This run uses the IHP SG13G2 PDK with a modified .lib file. The gates' delay, capacitance and power values were changed, so the results differ from those of the original IHP SG13G2. The other PDK files (.lef, .gds, wire RC) are unchanged.

**config.mk**
```make
export PLATFORM = ihp-sg13g2
export DESIGN_NAME = seq_complement_unit_flat
export DESIGN_NICKNAME = d
export VERILOG_FILES = /design/src/rtl/seq_complement_unit_if.sv /design/src/rtl/seq_complement_unit.sv /design/src/flat_wrapper.sv
export SDC_FILE = /design/constraint.sdc
export NUM_CORES = 1
export LEC_CHECK = 0
export ABC_AREA = 1
export ABC_CLOCK_PERIOD_IN_PS = 2150
export BUFFER_PORTS_ARGS = -buffer_cell sg13g2_buf_2
export CAP_MARGIN = 30
export CORE_MARGIN = 20
export CORE_UTILIZATION = 50
export DETAILED_ROUTE_END_ITERATION = 10
export LIB_FILES = /design/modified/sg13g2_stdcell_typ_1p20V_25C.lib
export PLACE_DENSITY = 0.82
export REMOVE_ABC_BUFFERS = 1
export SYNTH_ARGS = -nofsm -noshare
export SYNTH_HDL_FRONTEND = slang
export SYNTH_SLANG_ARGS = --single-unit
```
**constraint.sdc**
```tcl
create_clock -name clk -period 2.15 [get_ports clk]
set_clock_uncertainty 0.1 [all_clocks]
set_input_delay 0.43 -clock clk [delete_from_list [all_inputs] [get_ports clk]]
set_output_delay 0.43 -clock clk [all_outputs]
set_load 0.01 [all_outputs]
```
**src/rtl/seq_complement_unit_if.sv**
```systemverilog
// Handshake/bus bundle between the control unit (master) and seq_complement_unit (slave).
// ZF/NF exist only when SEQ_COMPLEMENT_FLAGS_EN is defined.
interface seq_complement_unit_if #(
    parameter int WIDTH = 32
);
    logic             start;
    logic [1:0]       mode;
    logic [WIDTH-1:0] A;
    logic [WIDTH-1:0] B;
    logic             busy;
    logic             done;
    logic             OVF;
`ifdef SEQ_COMPLEMENT_FLAGS_EN
    logic             ZF;
    logic             NF;
`endif

    modport master (
        output start, mode, A,
`ifdef SEQ_COMPLEMENT_FLAGS_EN
        input  ZF, NF,
`endif
        input  B, busy, done, OVF
    );

    modport slave (
        input  start, mode, A,
`ifdef SEQ_COMPLEMENT_FLAGS_EN
        output ZF, NF,
`endif
        output B, busy, done, OVF
    );
endinterface

```
**src/rtl/seq_complement_unit.sv**
```systemverilog
// Multi-cycle one's/two's complement, absolute value and pass-through, CHUNK bits per cycle
// with a registered carry. Optional ZF/NF result flags under SEQ_COMPLEMENT_FLAGS_EN.
module seq_complement_unit #(
    parameter int WIDTH = 32,
    parameter int CHUNK = 8
) (
    input  logic                 clk,
    input  logic                 rst,
    seq_complement_unit_if.slave bus
);
    localparam int N     = WIDTH / CHUNK;
    localparam int CNT_W = (N > 1) ? $clog2(N) : 1;
    localparam int IDX_W = (WIDTH > 1) ? $clog2(WIDTH) : 1;

    typedef enum logic [1:0] {
        IDLE = 2'd0,
        RUN  = 2'd1,
        DONE = 2'd2
    } state_t;

    state_t           state_q, state_d;
    logic [WIDTH-1:0] a_q;
    logic [WIDTH-1:0] b_q, b_d;
    logic             inv_q;
    logic             carry_q;
    logic             ovf_q;
    logic             ovf_pend_q;
    logic [CNT_W-1:0] cnt_q;
    logic [IDX_W-1:0] lsb;
    logic [CHUNK-1:0] x_chunk;
    logic [CHUNK:0]   sum;
    logic             accept;
    logic             last;
    logic             neg_in;
    logic             inv_in;
    logic             min_in;
`ifdef SEQ_COMPLEMENT_FLAGS_EN
    logic             zf_q;
    logic             nf_q;
`endif

    function automatic logic [CHUNK:0] chunk_add(input logic [CHUNK-1:0] x, input logic cin);
        return {1'b0, x} + {{CHUNK{1'b0}}, cin};
    endfunction

    assign accept = (state_q == IDLE) && bus.start;
    assign last   = (cnt_q == CNT_W'(N - 1));

    // Negation happens for two's complement always, and for abs only on a negative operand.
    assign neg_in = (bus.mode == 2'b01) || ((bus.mode == 2'b10) && bus.A[WIDTH-1]);
    assign inv_in = (bus.mode == 2'b00) || neg_in;
    assign min_in = (bus.A == {1'b1, {(WIDTH-1){1'b0}}});

    always_ff @(posedge clk) begin
        if (rst) begin
            state_q <= IDLE;
        end else begin
            state_q <= state_d;
        end
    end

    always_comb begin
        state_d = state_q;
        case (state_q)
            IDLE:    if (bus.start) state_d = RUN;
            RUN:     if (last) state_d = DONE;
            DONE:    state_d = IDLE;
            default: state_d = IDLE;
        endcase
    end

    // Chunk datapath: select current slice, optionally invert, add the carry.
    always_comb begin
        lsb     = IDX_W'(cnt_q) * IDX_W'(CHUNK);
        x_chunk = a_q[lsb +: CHUNK];
        if (inv_q) begin
            x_chunk = ~x_chunk;
        end
        sum            = chunk_add(x_chunk, carry_q);
        b_d            = b_q;
        b_d[lsb +: CHUNK] = sum[CHUNK-1:0];
    end

    // Operand and per-op decode are pure data: loaded on accept, never reset.
    always_ff @(posedge clk) begin
        if (accept) begin
            a_q        <= bus.A;
            inv_q      <= inv_in;
            ovf_pend_q <= neg_in && min_in;
        end
    end

    always_ff @(posedge clk) begin
        if (rst) begin
            b_q     <= '0;
            ovf_q   <= 1'b0;
            cnt_q   <= '0;
            carry_q <= 1'b0;
`ifdef SEQ_COMPLEMENT_FLAGS_EN
            zf_q    <= 1'b0;
            nf_q    <= 1'b0;
`endif
        end else if (accept) begin
            b_q     <= '0;
            ovf_q   <= 1'b0;
            cnt_q   <= '0;
            carry_q <= neg_in;
`ifdef SEQ_COMPLEMENT_FLAGS_EN
            zf_q    <= 1'b0;
            nf_q    <= 1'b0;
`endif
        end else if (state_q == RUN) begin
            b_q     <= b_d;
            carry_q <= sum[CHUNK];
            cnt_q   <= cnt_q + CNT_W'(1);
            if (last) begin
                ovf_q <= ovf_pend_q;
`ifdef SEQ_COMPLEMENT_FLAGS_EN
                zf_q  <= (b_d == '0);
                nf_q  <= b_d[WIDTH-1];
`endif
            end
        end
    end

    assign bus.B    = b_q;
    assign bus.busy = (state_q == RUN);
    assign bus.done = (state_q == DONE);
    assign bus.OVF  = ovf_q;
`ifdef SEQ_COMPLEMENT_FLAGS_EN
    assign bus.ZF   = zf_q;
    assign bus.NF   = nf_q;
`endif

endmodule
```
**src/flat_wrapper.sv**
```systemverilog
// flat-port wrapper written by rule: the top's interface ports become plain ports
module seq_complement_unit_flat 
#(
    parameter int WIDTH = 32,
    parameter int CHUNK = 8
)
  (clk, rst, bus_start, bus_mode, bus_A, bus_B, bus_busy, bus_done, bus_OVF);
  seq_complement_unit_if #(.WIDTH(WIDTH)) bus_i ();
  input  logic clk;
  input  logic rst;
  input wire logic [$bits(bus_i.start)-1:0] bus_start;
  input wire logic [$bits(bus_i.mode)-1:0] bus_mode;
  input wire logic [$bits(bus_i.A)-1:0] bus_A;
  output wire logic [$bits(bus_i.B)-1:0] bus_B;
  output wire logic [$bits(bus_i.busy)-1:0] bus_busy;
  output wire logic [$bits(bus_i.done)-1:0] bus_done;
  output wire logic [$bits(bus_i.OVF)-1:0] bus_OVF;
  assign bus_i.start = bus_start;
  assign bus_i.mode = bus_mode;
  assign bus_i.A = bus_A;
  assign bus_B = bus_i.B;
  assign bus_busy = bus_i.busy;
  assign bus_done = bus_i.done;
  assign bus_OVF = bus_i.OVF;
  seq_complement_unit #(.WIDTH(WIDTH), .CHUNK(CHUNK)) u_core (.clk(clk), .rst(rst), .bus(bus_i));
endmodule
```
**ihp-sg13g2_excerpts/config.mk**
```make
# Some lines of ihp-sg13g2/config.mk
# The design's config.mk overrides what is set with ?=.
export DONT_USE_CELLS += \
sg13g2_lgcp_1 \
sg13g2_sighold \
sg13g2_slgcp_1 \
sg13g2_dfrbp_2
export MIN_ROUTING_LAYER    ?= Metal2
export MAX_ROUTING_LAYER    ?= Metal5
```
**ihp-sg13g2_excerpts/tech.lef**
```lef
# Some lines of ihp-sg13g2/lef/sg13g2_tech.lef
LAYER Metal2
  TYPE ROUTING ;
  DIRECTION VERTICAL ;
  PITCH 0.48 ;
  WIDTH 0.20 ;
END Metal2
LAYER Metal3
  TYPE ROUTING ;
  DIRECTION HORIZONTAL ;
  PITCH 0.42 ;
  WIDTH 0.20 ;
END Metal3
LAYER Metal4
  TYPE ROUTING ;
  DIRECTION VERTICAL ;
  PITCH 0.48 ;
  WIDTH 0.20 ;
END Metal4
LAYER Metal5
  TYPE ROUTING ;
  DIRECTION HORIZONTAL ;
  PITCH 0.42 ;
  WIDTH 0.20 ;
END Metal5
# Some lines of ihp-sg13g2/lef/sg13g2_stdcell.lef
SITE CoreSite
  CLASS CORE ;
  SIZE 0.48 BY 3.78 ;
END CoreSite
```
**ihp-sg13g2_excerpts/setRC.tcl**
```tcl
# Some lines of ihp-sg13g2/setRC.tcl
# Resistance in kohm and capacitance in pF, per um of wire. Final timing uses extracted values instead.
set_layer_rc -layer Metal2 -resistance 2.53519E-03 -capacitance 1.69121E-04
set_layer_rc -layer Metal3 -resistance 1.54329E-03 -capacitance 1.82832E-04
set_layer_rc -layer Metal4 -resistance 6.31424E-04 -capacitance 1.66454E-04
set_layer_rc -layer Metal5 -resistance 6.84051E-04 -capacitance 8.57431E-05
set_wire_rc -signal -resistance 2.07259E-03 -capacitance 1.73072E-04
set_wire_rc -clock -resistance 2.48603E-03 -capacitance 1.44812E-04
```
**ihp-sg13g2_excerpts/modified/cells.lib**
```liberty
/* Modified .lib (not the original IHP SG13G2 values) */
/* An excerpt, not the whole library; the values are the modified ones that the flow read. It holds,
   for a selection of cell families, the type with the most instances after synthesis of run 1. It
   also covers part of the worst setup path after synthesis of run 1. Some of that path's arcs have
   their delay table, with only the index points near the path's slews and loads. Where several
   tables fit an arc's edges, the slowest sets its delay; tables that set no delay on this path are
   left out. The other tables are samples, cut to their first index points. Everything else is left
   out. */
/* /design/modified/sg13g2_stdcell_typ_1p20V_25C.lib (modified) */
library (sg13g2_stdcell_typ_1p20V_25C) {
  delay_model : table_lookup;
  capacitive_load_unit (1,pf);
  leakage_power_unit : "1pW";
  time_unit : "1ns";
  voltage_unit : "1V";
  input_threshold_pct_fall : 50;
  input_threshold_pct_rise : 50;
  nom_voltage : 1.2;
  output_threshold_pct_fall : 50;
  output_threshold_pct_rise : 50;
  slew_lower_threshold_pct_fall : 20;
  slew_lower_threshold_pct_rise : 20;
  slew_upper_threshold_pct_fall : 80;
  slew_upper_threshold_pct_rise : 80;
  power_lut_template (POWER_7x7ds1) {
    variable_1 : input_transition_time;
    variable_2 : total_output_net_capacitance;
  }
  lu_table_template (TIMING_DELAY_7x7ds1) {
    variable_1 : input_net_transition;
    variable_2 : total_output_net_capacitance;
  }
  power_lut_template (passive_POWER_7x1ds1) {
    variable_1 : input_transition_time;
  }
  cell (sg13g2_a21oi_1) {
    area : 9.072;
    cell_leakage_power : 155.689;
    pin (Y) {
      direction : "output";
      function : "!((A1*A2)+B1)";
      timing () {
        related_pin : "B1";
        timing_sense : negative_unate;
        timing_type : combinational;
        when : "(A1 * !A2)";
        cell_rise (TIMING_DELAY_7x7ds1) {
          index_1 ("0.0186, 0.0966");
          index_2 ("0.001, 0.0234");
          values ( \
            "0.035844, 0.144084", \
            "0.0578941, 0.172626" \
          );
        }
      }
      internal_power () {
        related_pin : "B1";
        rise_power (POWER_7x7ds1) {
          index_1 ("0.0186, 0.0966");
          index_2 ("0.001, 0.0234");
          values ( \
            "0.00207249, 0.002486", \
            "0.00201756, 0.00225601" \
          );
        }
      }
    }
    pin (A1) {
      direction : "input";
      capacitance : 0.00213988;
      rise_capacitance : 0.00212;
      fall_capacitance : 0.00215976;
    }
    pin (A2) {
      direction : "input";
      capacitance : 0.00216514;
      rise_capacitance : 0.00219803;
      fall_capacitance : 0.00213224;
    }
    pin (B1) {
      direction : "input";
      capacitance : 0.00204359;
      rise_capacitance : 0.00209365;
      fall_capacitance : 0.00199353;
    }
  }
  cell (sg13g2_and3_1) {
    area : 12.7008;
    pin (X) {
      direction : "output";
      function : "(A*B*C)";
      timing () {
        related_pin : "C";
        timing_sense : positive_unate;
        timing_type : combinational;
        cell_fall (TIMING_DELAY_7x7ds1) {
          index_1 ("0.0186, 0.0966");
          index_2 ("0.001, 0.0234");
          values ( \
            "0.0373274, 0.0690163", \
            "0.0581029, 0.09018" \
          );
        }
      }
    }
    pin (A) {
      direction : "input";
      capacitance : 0.00205393;
      rise_capacitance : 0.00204817;
      fall_capacitance : 0.00205969;
    }
    pin (B) {
      direction : "input";
      capacitance : 0.00203667;
      rise_capacitance : 0.00207079;
      fall_capacitance : 0.00200255;
    }
    pin (C) {
      direction : "input";
      capacitance : 0.00204321;
      rise_capacitance : 0.00208705;
      fall_capacitance : 0.00199936;
    }
  }
  cell (sg13g2_and4_1) {
    area : 14.5152;
    cell_leakage_power : 161.024;
    pin (X) {
      direction : "output";
      function : "(A*B*C*D)";
    }
    pin (A) {
      direction : "input";
      capacitance : 0.00191951;
      rise_capacitance : 0.00190868;
      fall_capacitance : 0.00193034;
    }
    pin (B) {
      direction : "input";
      capacitance : 0.00202159;
      rise_capacitance : 0.00204951;
      fall_capacitance : 0.00199366;
    }
    pin (C) {
      direction : "input";
      capacitance : 0.00201786;
      rise_capacitance : 0.00205333;
      fall_capacitance : 0.0019824;
    }
    pin (D) {
      direction : "input";
      capacitance : 0.00202431;
      rise_capacitance : 0.00206742;
      fall_capacitance : 0.0019812;
    }
  }
  cell (sg13g2_buf_1) {
    area : 7.2576;
    cell_leakage_power : 173.198;
    pin (X) {
      direction : "output";
      function : "A";
      timing () {
        related_pin : "A";
        timing_sense : positive_unate;
        timing_type : combinational;
        cell_fall (TIMING_DELAY_7x7ds1) {
          index_1 ("0.0186, 0.0966");
          index_2 ("0.0234, 0.039, 0.0648");
          values ( \
            "0.0971019, 0.128497, 0.180151", \
            "0.127922, 0.159377, 0.211073" \
          );
        }
      }
    }
    pin (A) {
      direction : "input";
      capacitance : 0.00176544;
      rise_capacitance : 0.00178833;
      fall_capacitance : 0.00174256;
    }
  }
  cell (sg13g2_dfrbpq_1) {
    area : 48.9888;
    cell_leakage_power : 939.349;
    pin (Q) {
      direction : "output";
      function : "IQ";
      timing () {
        related_pin : "CLK";
        timing_sense : non_unate;
        timing_type : rising_edge;
        cell_rise (TIMING_DELAY_7x7ds1) {
          index_1 ("0.0186, 0.0966");
          index_2 ("0.001, 0.0234");
          values ( \
            "0.0953503, 0.135149", \
            "0.118269, 0.158418" \
          );
        }
      }
    }
    pin (CLK) {
      direction : "input";
      capacitance : 0.0025758;
      rise_capacitance : 0.0027615;
      fall_capacitance : 0.00235916;
      internal_power () {
        rise_power (passive_POWER_7x1ds1) {
          index_1 ("0.0186, 0.0966");
          values ( \
            "0.00983165, 0.00948784" \
          );
        }
      }
    }
    pin (D) {
      direction : "input";
      capacitance : 0.00132025;
      rise_capacitance : 0.00131086;
      fall_capacitance : 0.00132964;
    }
    pin (RESET_B) {
      direction : "input";
      capacitance : 0.00473059;
      rise_capacitance : 0.00473983;
      fall_capacitance : 0.00472289;
    }
    ff (IQ,IQN) {
      clear : "RESET_B'";
      clocked_on : "CLK";
      next_state : "D";
    }
  }
  cell (sg13g2_inv_1) {
    area : 5.4432;
    cell_leakage_power : 111.516;
    pin (Y) {
      direction : "output";
      function : "!(A)";
      timing () {
        related_pin : "A";
        timing_sense : negative_unate;
        timing_type : combinational;
        cell_rise (TIMING_DELAY_7x7ds1) {
          index_1 ("0.0186, 0.0966, 0.174");
          index_2 ("0.001, 0.0234");
          values ( \
            "0.0133671, 0.055183", \
            "0.0258917, 0.0827964", \
            "0.0321485, 0.10467" \
          );
        }
      }
    }
    pin (A) {
      direction : "input";
      capacitance : 0.00229396;
      rise_capacitance : 0.00233536;
      fall_capacitance : 0.00225257;
    }
  }
  cell (sg13g2_mux2_1) {
    area : 18.144;
    cell_leakage_power : 293.143;
    pin (X) {
      direction : "output";
      function : "(!S*A0)+(S*A1)";
      timing () {
        related_pin : "A0";
        timing_sense : positive_unate;
        timing_type : combinational;
        cell_rise (TIMING_DELAY_7x7ds1) {
          index_1 ("0.0186, 0.0966");
          index_2 ("0.001, 0.0234, 0.039");
          values ( \
            "0.0466575, 0.0883638, 0.114579", \
            "0.0676308, 0.109534, 0.135806" \
          );
        }
      }
    }
    pin (A0) {
      direction : "input";
      capacitance : 0.00222444;
      rise_capacitance : 0.00225841;
      fall_capacitance : 0.00219046;
    }
    pin (A1) {
      direction : "input";
      capacitance : 0.00230769;
      rise_capacitance : 0.00234152;
      fall_capacitance : 0.00227386;
    }
    pin (S) {
      direction : "input";
      capacitance : 0.00404025;
      rise_capacitance : 0.00407727;
      fall_capacitance : 0.00400322;
    }
  }
  cell (sg13g2_nand2_1) {
    area : 7.2576;
    cell_leakage_power : 78.8082;
    pin (Y) {
      direction : "output";
      function : "!(A*B)";
      timing () {
        related_pin : "A";
        timing_sense : negative_unate;
        timing_type : combinational;
        cell_rise (TIMING_DELAY_7x7ds1) {
          index_1 ("0.0186, 0.0966, 0.174");
          index_2 ("0.001, 0.0234");
          values ( \
            "0.0159026, 0.0608022", \
            "0.0305939, 0.0906591", \
            "0.0379255, 0.114316" \
          );
        }
      }
    }
    pin (A) {
      direction : "input";
      capacitance : 0.00268391;
      rise_capacitance : 0.00272271;
      fall_capacitance : 0.00264512;
    }
    pin (B) {
      direction : "input";
      capacitance : 0.00276965;
      rise_capacitance : 0.00287931;
      fall_capacitance : 0.00265999;
    }
  }
  cell (sg13g2_nor2_1) {
    area : 7.2576;
    cell_leakage_power : 97.8497;
    pin (Y) {
      direction : "output";
      function : "!(A+B)";
      timing () {
        related_pin : "B";
        timing_sense : negative_unate;
        timing_type : combinational;
        cell_rise (TIMING_DELAY_7x7ds1) {
          index_1 ("0.0186, 0.0966, 0.174");
          index_2 ("0.001, 0.0234");
          values ( \
            "0.0290638, 0.137665", \
            "0.047821, 0.166614", \
            "0.0579528, 0.193888" \
          );
        }
      }
    }
    pin (A) {
      direction : "input";
      capacitance : 0.00285824;
      rise_capacitance : 0.00283145;
      fall_capacitance : 0.00288503;
    }
    pin (B) {
      direction : "input";
      capacitance : 0.00274392;
      rise_capacitance : 0.0028132;
      fall_capacitance : 0.00267462;
    }
  }
  cell (sg13g2_o21ai_1) {
    area : 9.072;
    cell_leakage_power : 187.427;
    pin (Y) {
      direction : "output";
      function : "!((A1+A2)*B1)";
      timing () {
        related_pin : "B1";
        timing_sense : negative_unate;
        timing_type : combinational;
        when : "(!A1 * A2)";
        cell_fall (TIMING_DELAY_7x7ds1) {
          index_1 ("0.0186, 0.0966, 0.174");
          index_2 ("0.001, 0.0234");
          values ( \
            "0.0213727, 0.0877947", \
            "0.0359231, 0.115433", \
            "0.0436496, 0.139061" \
          );
        }
      }
      internal_power () {
        related_pin : "B1";
        rise_power (POWER_7x7ds1) {
          index_1 ("0.0186, 0.0966");
          index_2 ("0.001, 0.0234");
          values ( \
            "0.00245112, 0.00319442", \
            "0.00222914, 0.00285281" \
          );
        }
      }
    }
    pin (A1) {
      direction : "input";
      capacitance : 0.00289953;
      rise_capacitance : 0.00297919;
      fall_capacitance : 0.00281987;
    }
    pin (A2) {
      direction : "input";
      capacitance : 0.00287292;
      rise_capacitance : 0.00303368;
      fall_capacitance : 0.00271215;
    }
    pin (B1) {
      direction : "input";
      capacitance : 0.00276028;
      rise_capacitance : 0.00283767;
      fall_capacitance : 0.00268289;
    }
  }
  cell (sg13g2_tiehi) {
    area : 7.2576;
    cell_leakage_power : 94.0671;
    pin (L_HI) {
      direction : "output";
      function : "1";
    }
  }
  cell (sg13g2_xnor2_1) {
    area : 14.5152;
    cell_leakage_power : 377.848;
    pin (Y) {
      direction : "output";
      function : "!(A^B)";
      timing () {
        related_pin : "A";
        timing_sense : non_unate;
        timing_type : combinational;
        cell_rise (TIMING_DELAY_7x7ds1) {
          index_1 ("0.0186, 0.0966");
          index_2 ("0.001, 0.0234, 0.039");
          values ( \
            "0.0337256, 0.115577, 0.171335", \
            "0.0508014, 0.135521, 0.191505" \
          );
        }
      }
    }
    pin (A) {
      direction : "input";
      capacitance : 0.00416012;
      rise_capacitance : 0.00418469;
      fall_capacitance : 0.00413556;
    }
    pin (B) {
      direction : "input";
      capacitance : 0.00376535;
      rise_capacitance : 0.00378111;
      fall_capacitance : 0.00374959;
    }
  }
}
```
# results with the modified .lib
---- Yosys cells after proc, flatten, opt, wreduce, memory -nomap -nowiden ----
Index checks and enable logic that the tools add are counted.
storage, ports and cells
  register bits ........................... 72
  word-level logic and storage cells ...... 41
  input port bits ......................... 37
cells by class
  equality and inequality tests ........... 8
  shifts and indexed selects .............. 3
  multiplexer cells ....................... 7
  add/subtract/negate cells ............... 3
  bitwise operators ....................... 1
  reduce and logical (&&, ||, !) cells .... 11
operators with widths
  cell                                                                     count
  32-bit bitwise mux                                                       1
  32-bit == test (second input constant)                                   1
  8-bit by 7-bit variable shift with 32-bit output (first input constant)  1
  32-bit by 6-bit variable part select with 8-bit output                   1
  8-bit by 7-bit variable part select with 32-bit output                   1
  8-bit by 1-bit adder with 9-bit output                                   1
  8-bit 2-to-1 mux                                                         1
  8-bit NOT                                                                1
  5-bit negator with 7-bit output                                          1
  2-bit == test (second input constant)                                    3
  2-bit by 1-bit == test with 1-bit output (second input constant)         2
  2-bit zero test                                                          2
  2-bit 2-to-1 mux                                                         2
  2-bit case mux with 2 select lines                                       1
  2-bit AND reduction                                                      2
  1-bit logical AND                                                        3
  2-bit by 1-bit adder with 2-bit output (second input constant)           1
  1-bit logical OR                                                         2
  1-bit 2-to-1 mux                                                         2
  2-bit by 1-bit != test with 1-bit output (second input constant)         1
  2-bit != test (second input constant)                                    1
  2-bit nonzero test                                                       1
  2-bit OR reduction                                                       1

---- Logic depth before layout (Yosys ltp) ----
Gate-level depths: netlist of run 1.
  depth in word-level cells ............... 6
  mapped depth ............................ 12
  gate-level depth less buffers ........... 11

---- Least setup slack after synthesis of run 1 ----
No wires, ideal clock.
  path type ............................... input-to-reg
  from .................................... input bus_start
  to ...................................... register u_core.b_q[24], in the netlist u_core.bus.B[24]
  setup time .............................. 0.073 ns
  required time ........................... 1.977 ns
  path slack .............................. 1.046 ns
  cell stages on the path ................. 6
  arrival ................................. 0.930 ns
  cell sequence ........................... and3_1 > buf_1 > nor2_1 > buf_1 > o21ai_1 > a21oi_1
on the way
  cells in the longest elaborated chain, start to end .. 2
RTL lines
  item                                 line                        RTL
  from (decl)                          flat_wrapper.sv:11          input wire logic [$bits(bus_i.start)-1:0] bus_start;
  1-bit logical AND                    seq_complement_unit.sv:46   assign accept = (state_q == IDLE) && bus.start;
  2-bit OR reduction (no source line)  --
  to (signal assigned)                 seq_complement_unit.sv:95   b_q <= '0;
  to (signal assigned)                 seq_complement_unit.sv:104  b_q <= '0;
  to (signal assigned)                 seq_complement_unit.sv:113  b_q <= b_d;
  to (decl)                            seq_complement_unit.sv:23   logic [WIDTH-1:0] b_q, b_d;
Every way passes these cells.
A chain may end at the register's enable or synchronous reset.

---- Worst setup path after layout of run 1 ----
  from .................................... register u_core.cnt_q[0]
  to ...................................... register u_core.b_q[23], in the netlist u_core.bus.B[23]
on the way
  cells in the longest elaborated chain, start to end .. 6
  elaborated cells between the ends (all ways) .. 8
RTL lines
  item                                                    line                        RTL
  from (decl)                                             seq_complement_unit.sv:28   logic [CNT_W-1:0] cnt_q;
  from (signal assigned)                                  seq_complement_unit.sv:115  cnt_q <= cnt_q + CNT_W'(1);
  32-bit by 6-bit variable part select with 8-bit output  seq_complement_unit.sv:75   x_chunk = a_q[lsb +: CHUNK];
  8-bit NOT                                               seq_complement_unit.sv:77   x_chunk = ~x_chunk;
  8-bit 2-to-1 mux                                        seq_complement_unit.sv:76   if (inv_q) begin
  8-bit by 1-bit adder with 9-bit output                  seq_complement_unit.sv:43   return {1'b0, x} + {{CHUNK{1'b0}}, cin};
  8-bit by 7-bit variable part select with 32-bit output  seq_complement_unit.sv:81   b_d[lsb +: CHUNK] = sum[CHUNK-1:0];
  32-bit bitwise mux (*)                                  seq_complement_unit.sv:81
Every way passes the cells marked *; elsewhere a longest branch is shown, timed or not.

---- Cells and area after synthesis of run 1, for the excerpt's cell types ----
cells by type
  cell type                      count  total area (µm²)
  dfrbpq_1                       72     3527.2
  o21ai_1                        58     526.2
  a21oi_1                        40     362.9
  inv_1                          35     190.5
  nand2_1                        33     239.5
  mux2_1                         16     290.3
  xnor2_1                        14     203.2
  buf_1                          14     101.6
  nor2_1                         12     87.1
  and4_1                         3      43.5
  and3_1                         1      12.7
  tiehi                          1      7.3
  types not in the excerpt (15)  44     524.3
  all cells                      343    6116.3

---- Worst setup path after synthesis of run 1, arc by arc ----
No wires, ideal clock.
launch
  path type ............................... input-to-reg
  arrival at the input port ............... 0.4300 ns
arc by arc
  cell type  arc      edges         slew at the input (ns)  load capacitance (pF)  cell delay (ns)
  and3_1     C -> X   fall -> fall  0.0000                  0.0044                 0.0372
  buf_1      A -> X   fall -> fall  0.0141                  0.0270                 0.1025
  nor2_1     B -> Y   fall -> rise  0.0814                  0.0162                 0.1235
  buf_1      A -> X   rise -> rise  0.1272                  0.0284                 0.1545
  o21ai_1    B1 -> Y  rise -> fall  0.1118                  0.0020                 0.0411
  a21oi_1    B1 -> Y  fall -> rise  0.0328                  0.0013                 0.0414
end of the path
  arrival ................................. 0.9301 ns
  required time ........................... 1.9766 ns
  path slack .............................. 1.0464 ns

# results with the modified .lib
==> results.rst, run 1 <==
.. list-table::
   :header-rows: 1

   * - Metric
     - Value
   * - Status
     - complete, but fails checks
   * - Violations in the final reports
     - max-fanout violations
   * - Number of core rows
     - 28
   * - Hold WS
     - ~75 ps
   * - Layout cell share with drive strength beyond 1
     - between 20% and 30%
   * - Tapcell Cnt
     - 0
   * - Width of the die
     - ~150 um
   * - Final HPWL from detailed placement
     - between 9000 and 10000 um
   * - Dominant cells by area after synthesis
     - dfrbpq_1 58%, o21ai_1 8.6%, a21oi_1 5.9%
   * - DR DRC count
     - 0
   * - Pins over their slew limit
     - 0
   * - Placeable core region
     - about 12000 um^2
   * - Number of buffers on the longest clock path
     - 2
   * - Number of detailed-route iterations in the first pass
     - 4
   * - Global-route wire length before repair
     - approximately 19000 um
   * - Number of library cell types mapped by synthesis
     - 27
   * - Overall fraction of global-route tracks in use
     - under 10%
   * - Post-synth top flop
     - dfrbpq_1
   * - Pwr Density
     - 387 nW/um^2
   * - Antenna violations before repair
     - 0
   * - Worst rel slew slack
     - 93.2%
   * - Total negative setup slack
     - 0 ps
   * - Area of the mapped netlist
     - 6120 um^2
   * - Clock tree from TritonCTS
     - done
   * - Mean post-synth cell area
     - 17.8 um^2
   * - Setup violations, final
     - 0
   * - Yosys warnings
     - 1
   * - Hold violation count in the final report
     - 0
   * - Hold_sp
     - u_core.a_q[28]$_DFFE_PP_
   * - Number of cells produced by synthesis
     - roughly 340
   * - Seq/Total Area, Yosys
     - ~58%
   * - Number of diodes added for antenna fixing
     - 0
   * - Class of the most critical setup path
     - reg2reg
   * - Routed wire length
     - 12100 um
   * - Routed vias
     - between 2000 and 3000
   * - Count leader, synth
     - dfrbpq_1
   * - Crit. End Element
     - flip-flop
   * - Flops & latches, synth
     - 72
   * - P&R area growth vs syn
     - 27.6%
   * - Share of the synthesized area in the top cell type
     - 57.7%
   * - Worst Tran Pin Value
     - 170 ps
   * - GRT overflow
     - 0
   * - Height of the die
     - around 150 um
   * - Fin crit period
     - 1240 ps
   * - Root buffer cell
     - buf_4
   * - Vias per Instance
     - 5.41
   * - Number of nets with antenna violations after routing
     - 0
   * - Initial standard-cell utilization of the core
     - ~52%
   * - Wire length on Metal4
     - 404 um
   * - Nets@finish
     - 551
   * - Clock Sinks
     - a little over 70
   * - Maximum number of pins on one net before global-route repair
     - 17
   * - First-iteration detailed-routing DRC count
     - 156
   * - Most instantiated cells after synthesis
     - 72 x dfrbpq_1, 58 x o21ai_1, 40 x a21oi_1
   * - Number of max-fanout violations in the final report
     - 1
   * - Cts-stage hold buffer count
     - 0
   * - Final period utilization
     - roughly 58%
   * - Critical Path Source
     - u_core.cnt_q[0]$_SDFFE_PP0P_
   * - Post-cts resize count
     - 0
   * - Static power due to leakage
     - approximately 460 nW
   * - Critical path arrival
     - around 1300 ps
   * - Placed cell count
     - 495
   * - WL per Instance
     - 23.4 um
   * - Port Buf Inserts
     - 71
   * - Number of standard cells in the final layout excluding fillers
     - between 500 and 600
   * - RSZ-0062 raised after global routing
     - false
   * - Metal2 wire length
     - roughly 6200 um
   * - Max rail drop VDD
     - about 5.9 mV
   * - Filler instances
     - just under 600
   * - Final RePlAce weighted congestion
     - 0.533
   * - Number of top-level pins
     - 72
   * - Vias in the first global route
     - between 2000 and 3000
   * - Clock input transition at the sequential cells of the worst setup and hold paths
     - roughly 30 ps
   * - Data required time of the critical path
     - around 2200 ps
   * - Routed wl Metal3
     - 5500 um
   * - Final cell utilization of the core
     - approximately 67%
   * - Cts bufs inserted
     - 17
   * - Maximum level of the CTS H-tree
     - 4
   * - Overall power
     - between 3 and 4 mW
   * - Launch point of the worst reg-to-reg path
     - u_core.cnt_q[0]$_SDFFE_PP0P_
   * - Highest achievable clock rate
     - between 0.8 and 0.9 GHz
   * - Max-cap violations
     - 0
   * - Most area-hungry cell type in the Yosys netlist
     - dfrbpq_1
   * - Die ar.
     - ~23000 um^2
   * - Maximum fanout along the worst path
     - 8
   * - Class of the tightest hold or removal check
     - reg2reg
   * - Post-CTS Repair Setup Buffers
     - 0
   * - Clock Latency Late Sink
     - ~270 ps
   * - Crit start category
     - flip-flop
## metal layers
layer,track usage (%),share of wire [%]
Metal2,19.2,51
Metal3,12.4,45
Metal4,0,3.3
Metal5,0,0
## layout make-up
cell class	instances	area, um^2	share of cell area, %
Timing Repair Buffer	97	833	10.7
Multi-Input combinational cell	218	2210	28.4
Clock buffer	25	508	6.51
Sequential cell	72	3530	45.2
Inverter	36	198	2.53
Tie cell	72	523	6.70
## path summary, 6_finish.rpt
| check | cells past startpoint | slack [ps] | end |
|---|---|---|---|
| min reg2reg | 2 | 80 | u_core.a_q[28]$_DFFE_PP_ |
| min | 2 | 80 | u_core.a_q[28]$_DFFE_PP_ |
| max | 11 | 910 | u_core.bus.B[23]$_SDFFE_PP0P_ |
| max reg2reg | 11 | 910 | u_core.bus.B[23]$_SDFFE_PP0P_ |
## placed cells by master (no fill, tap or decap), types with 3 or more instances in the layout
master / instances
dfrbpq_1: 72
tiehi: 72
buf_2: 71
o21ai_1: 58
a21oi_1: 40
inv_1: 35
nand2_1: 33
buf_1: 26
mux2_1: 16
buf_8: 16
xnor2_1: 14
nor2_1: 12
nand3_1: 9
buf_4: 9
nor4_1: 7
nand2_2: 4
xor2_1: 4
nor2_2: 3
and4_1: 3
nand4_1: 3
nor3_1: 3
## stage by stage
stage                     setup slack (ps)  cell area [um^2]
after global placement                 794              7290
after detailed placement               785              7290
final                                  908              7800
after global routing                   762              7800
after CTS                              908              7800
after floorplan                        671              6460
## sequential cells by signal, summed over array words and instances (netlist names)
name / flops
u_core.a_q: 32
u_core.state_q: 2
u_core.carry_q: 1
u_core.bus.B: 32
u_core.bus.OVF: 1
u_core.cnt_q: 2
u_core.ovf_pend_q: 1
u_core.inv_q: 1
## cell families after synthesis
group,synth area share [%]
DFF,57.7
buffers and inverters,6.02
AOI/OAI and AO/OA,15.4
other,0.119
muxes,4.75
and+or+nand+nor,11.8
xor gates and xnor gates,4.27
## where the power goes
group | internal [mW] | switching [mW]
registers | 1.72 | 0.0368
clock network | 0.565 | 0.328
logic | 0.174 | 0.194
## worst max-delay path, stage by stage (launching register included)
cell and delay (ps):
dfrbpq_1 120, buf_1 140, nor2_2 70, buf_1 120, nand2_1 30, o21ai_1 50, nor2_1 80, xnor2_1 100
and4_1 110, nand4_1 80, xnor2_1 120, a21oi_1 70
Power figures use the tool's default switching activity.
==> run 2: changes to the inputs <==
--- a/config.mk
+++ b/config.mk
@@ -6,7 +6,7 @@
 export NUM_CORES = 1
 export LEC_CHECK = 0
 export ABC_AREA = 1
-export ABC_CLOCK_PERIOD_IN_PS = 2150
+export ABC_CLOCK_PERIOD_IN_PS = 1300
 export BUFFER_PORTS_ARGS = -buffer_cell sg13g2_buf_2
 export CAP_MARGIN = 30
 export CORE_MARGIN = 20
==> constraint.sdc (replaced) <==
create_clock -name clk -period 1.3 [get_ports clk]
set_clock_uncertainty 0.1 [all_clocks]
set_input_delay 0.26 -clock clk [delete_from_list [all_inputs] [get_ports clk]]
set_output_delay 0.26 -clock clk [all_outputs]
set_load 0.01 [all_outputs]
# results with the modified .lib
==> run 2 against run 1 <==
Against the previous run:
- the flow still finishes with violations (max-fanout violations)
- global-route usage decreased by 0.18 points
- critical path depth decreased by 1
- worst hold slack got worse by 56 ps
- combinational power increased by 69%
- final cell count increased by 1.5%
- count of clock-buffer cells in the layout unchanged
- die area unchanged
- largest cell class unchanged
==> results.rst, run 2 (same netlist as run 1, synthesis figures left out) <==
.. list-table::
   :header-rows: 1

   * - Metric
     - Value
   * - Combinational Power Share
     - 12.4% (+0.2 points)
   * - Height of the die
     - 151 um (unchanged)
   * - Violations in the final reports
     - max-fanout violations
   * - Final HPWL from detailed placement
     - 9510 um (-3.9%)
   * - Critical path arrival
     - 1240 ps (-90 ps)
   * - Clock Latency Late Sink
     - 270 ps (about the same)
   * - Maximum fanout along the worst path
     - 6 (-2)
   * - P&R area growth vs syn
     - 29.7%
   * - Switching portion of total power
     - 18.5% (-0.029 points)
   * - Cts-stage hold buffer count
     - 1 (+1)
   * - Number of max-fanout violations in the final report
     - 1 (unchanged)
   * - Fin crit period
     - 1140 ps (-101 ps)
   * - Width of the die
     - 151 um (unchanged)
   * - Filler instances
     - 589 (+0.51%)
   * - Proportion of power drawn by the clock network
     - 29.5% (about the same)
   * - Final RePlAce weighted congestion
     - 0.539 (+1.1%)
   * - Area occupied by registers
     - 3530 um^2 (unchanged)
   * - Clock input transition at the sequential cells of the worst setup and hold paths
     - 30 ps (about the same)
   * - Antenna violations before repair
     - 0 (unchanged)
   * - Setup violations, final
     - 0 (unchanged)
   * - DR DRC count
     - 0 (unchanged)
   * - Number of buffers on the longest clock path
     - 2 (unchanged)
   * - Hold violation count in the final report
     - 0 (unchanged)
   * - First-iteration detailed-routing DRC count
     - 117 (-25%)
   * - Number of detailed-route iterations in the first pass
     - 4 (unchanged)
   * - Die ar.
     - 22700 um^2 (unchanged)
   * - RSZ-0062 raised after global routing
     - false
   * - Pins over their slew limit
     - 0 (unchanged)
   * - Clock tree from TritonCTS
     - done
   * - Final period utilization
     - 87.7% (+30 points)
   * - Number of nets with antenna violations after routing
     - 0 (unchanged)
   * - Class of the tightest hold or removal check
     - in2reg
   * - Number of core rows
     - 28 (unchanged)
   * - Layout cell share with drive strength beyond 1
     - 20.1% (-0.31 points)
   * - Maximum number of pins on one net before global-route repair
     - 17 (unchanged)
   * - Crit. End Element
     - flip-flop
   * - Tapcell Cnt
     - 0 (unchanged)
   * - Vias in the first global route
     - 2973 (+0.61%)
   * - Overall fraction of global-route tracks in use
     - 7.54% (-0.18 points)
   * - Data required time of the critical path
     - 1400 ps (-840 ps)
   * - Cts bufs inserted
     - 17 (unchanged)
   * - Max rail drop VDD
     - 6.88 mV (+17%)
   * - Initial standard-cell utilization of the core
     - 52.3% (unchanged)
   * - Max-cap violations
     - 0 (unchanged)
   * - Worst rel slew slack
     - 89.7% (-3.6 points)
   * - Overall power
     - 5.01 mW (+66%)
   * - Worst Tran Pin Value
     - 259 ps (+89.4 ps)
   * - Number of top-level pins
     - 72 (unchanged)
   * - Class of the most critical setup path
     - reg2reg
   * - Maximum level of the CTS H-tree
     - 4 (unchanged)
   * - Port Buf Inserts
     - 71 (unchanged)
   * - Nets@finish
     - 559 (+1.5%)
   * - Internal cell power
     - 4.08 mW (+66%)
   * - Static power due to leakage
     - 449 nW (-2.8%)
   * - Vias per Instance
     - 5.24 (-3.1%)
   * - Total negative setup slack
     - 0 ps (unchanged)
   * - Routed wire length
     - 12000 um (-1.6%)
   * - Number of diodes added for antenna fixing
     - 0 (unchanged)
   * - Clock Sinks
     - 72 (unchanged)
   * - WL per Instance
     - 22.6 um (-3.1%)
   * - Total area of multi-input combinational cells
     - 2210 um^2 (unchanged)
   * - Placeable core region
     - 11700 um^2 (unchanged)
   * - Routed vias
     - 2768 (-1.6%)
   * - Relative contribution of sequential cells to total power
     - 58.1% (-0.2 points)
   * - Top library cells by usage in the layout, fill and taps aside
     - 72 x dfrbpq_1, 72 x tiehi, 71 x buf_2
   * - Pwr Density
     - 632 nW/um^2 (+63%)
   * - Switching power summed over all nets
     - 0.925 mW (+65%)
   * - GRT overflow
     - 0 (unchanged)
   * - Post-cts resize count
     - 0 (unchanged)
   * - Global-route wire length before repair
     - 18500 um (-1.8%)
   * - Post-CTS Repair Setup Buffers
     - 0 (unchanged)
   * - Status
     - complete, but fails checks
   * - Highest achievable clock rate
     - 0.877 GHz (+8.9%)
   * - Crit start category
     - flip-flop
   * - Root buffer cell
     - buf_4
run 2: path summary, 6_finish.rpt:
kind              slack (ps)                            end  cells after the start                    startpoint
setup / recovery         160  u_core.bus.B[15]$_SDFFE_PP0P_                     10  u_core.cnt_q[1]$_SDFFE_PP0P_
hold / removal            20       u_core.a_q[11]$_DFFE_PP_                      3                     bus_A[11]
setup reg to reg         160  u_core.bus.B[15]$_SDFFE_PP0P_                     10  u_core.cnt_q[1]$_SDFFE_PP0P_
hold reg to reg           80       u_core.a_q[27]$_DFFE_PP_                      2      u_core.a_q[27]$_DFFE_PP_
run 2: worst max-delay path: stages (launching register included):
cell and delay [ps]:
dfrbpq_1 120, buf_1 110, inv_1 50, nand2_1 110, o21ai_1 80, nor2_1 40, xnor2_1 90, and4_1 110
nand4_1 70, xnor2_1 110, a21oi_1 70
run 2: per-stage QoR:
step                      area, um^2  setup slack [ps]  hold WS, ps  cells  utilization, %
after global placement          7290               242         70.9    495            62.4
final                           7930               159         19.5    528            67.9
after global routing            7930              48.4        0.247    528            67.9
after floorplan                 6460             -8.85         60.2    398               -
after CTS                       7820               166         3.71    521            66.9
after detailed placement        7290               179         73.7    495            62.4
run 2: final cells by class:
cell class / instances / share of cell area, %
Clock buffer: 25 / 6.40
Inverter: 36 / 2.49
Multi-Input combinational cell: 218 / 27.9
Sequential cell: 72 / 44.5
Tie cell: 72 / 6.59
Timing Repair Buffer: 105 / 12.1
run 2: power by group through the flow:
stage	clock (mW)	sequential, mW	combinational (mW)
2_1_floorplan	0	2.92	0.417
3_3_place_gp	0	2.93	0.582
3_5_place_dp	0	2.93	0.600
4_1_cts	1.51	2.91	0.605
5_1_grt	1.59	2.92	0.690
6_report	1.48	2.91	0.621
run 2: metal layers:
layer	up-vias	wire length (um)	global-route usage [%]
Metal1	1520	-	-
Metal2	1201	6140	18.3
Metal3	45	5430	12.5
Metal4	2	370	0
Metal5	-	9	0
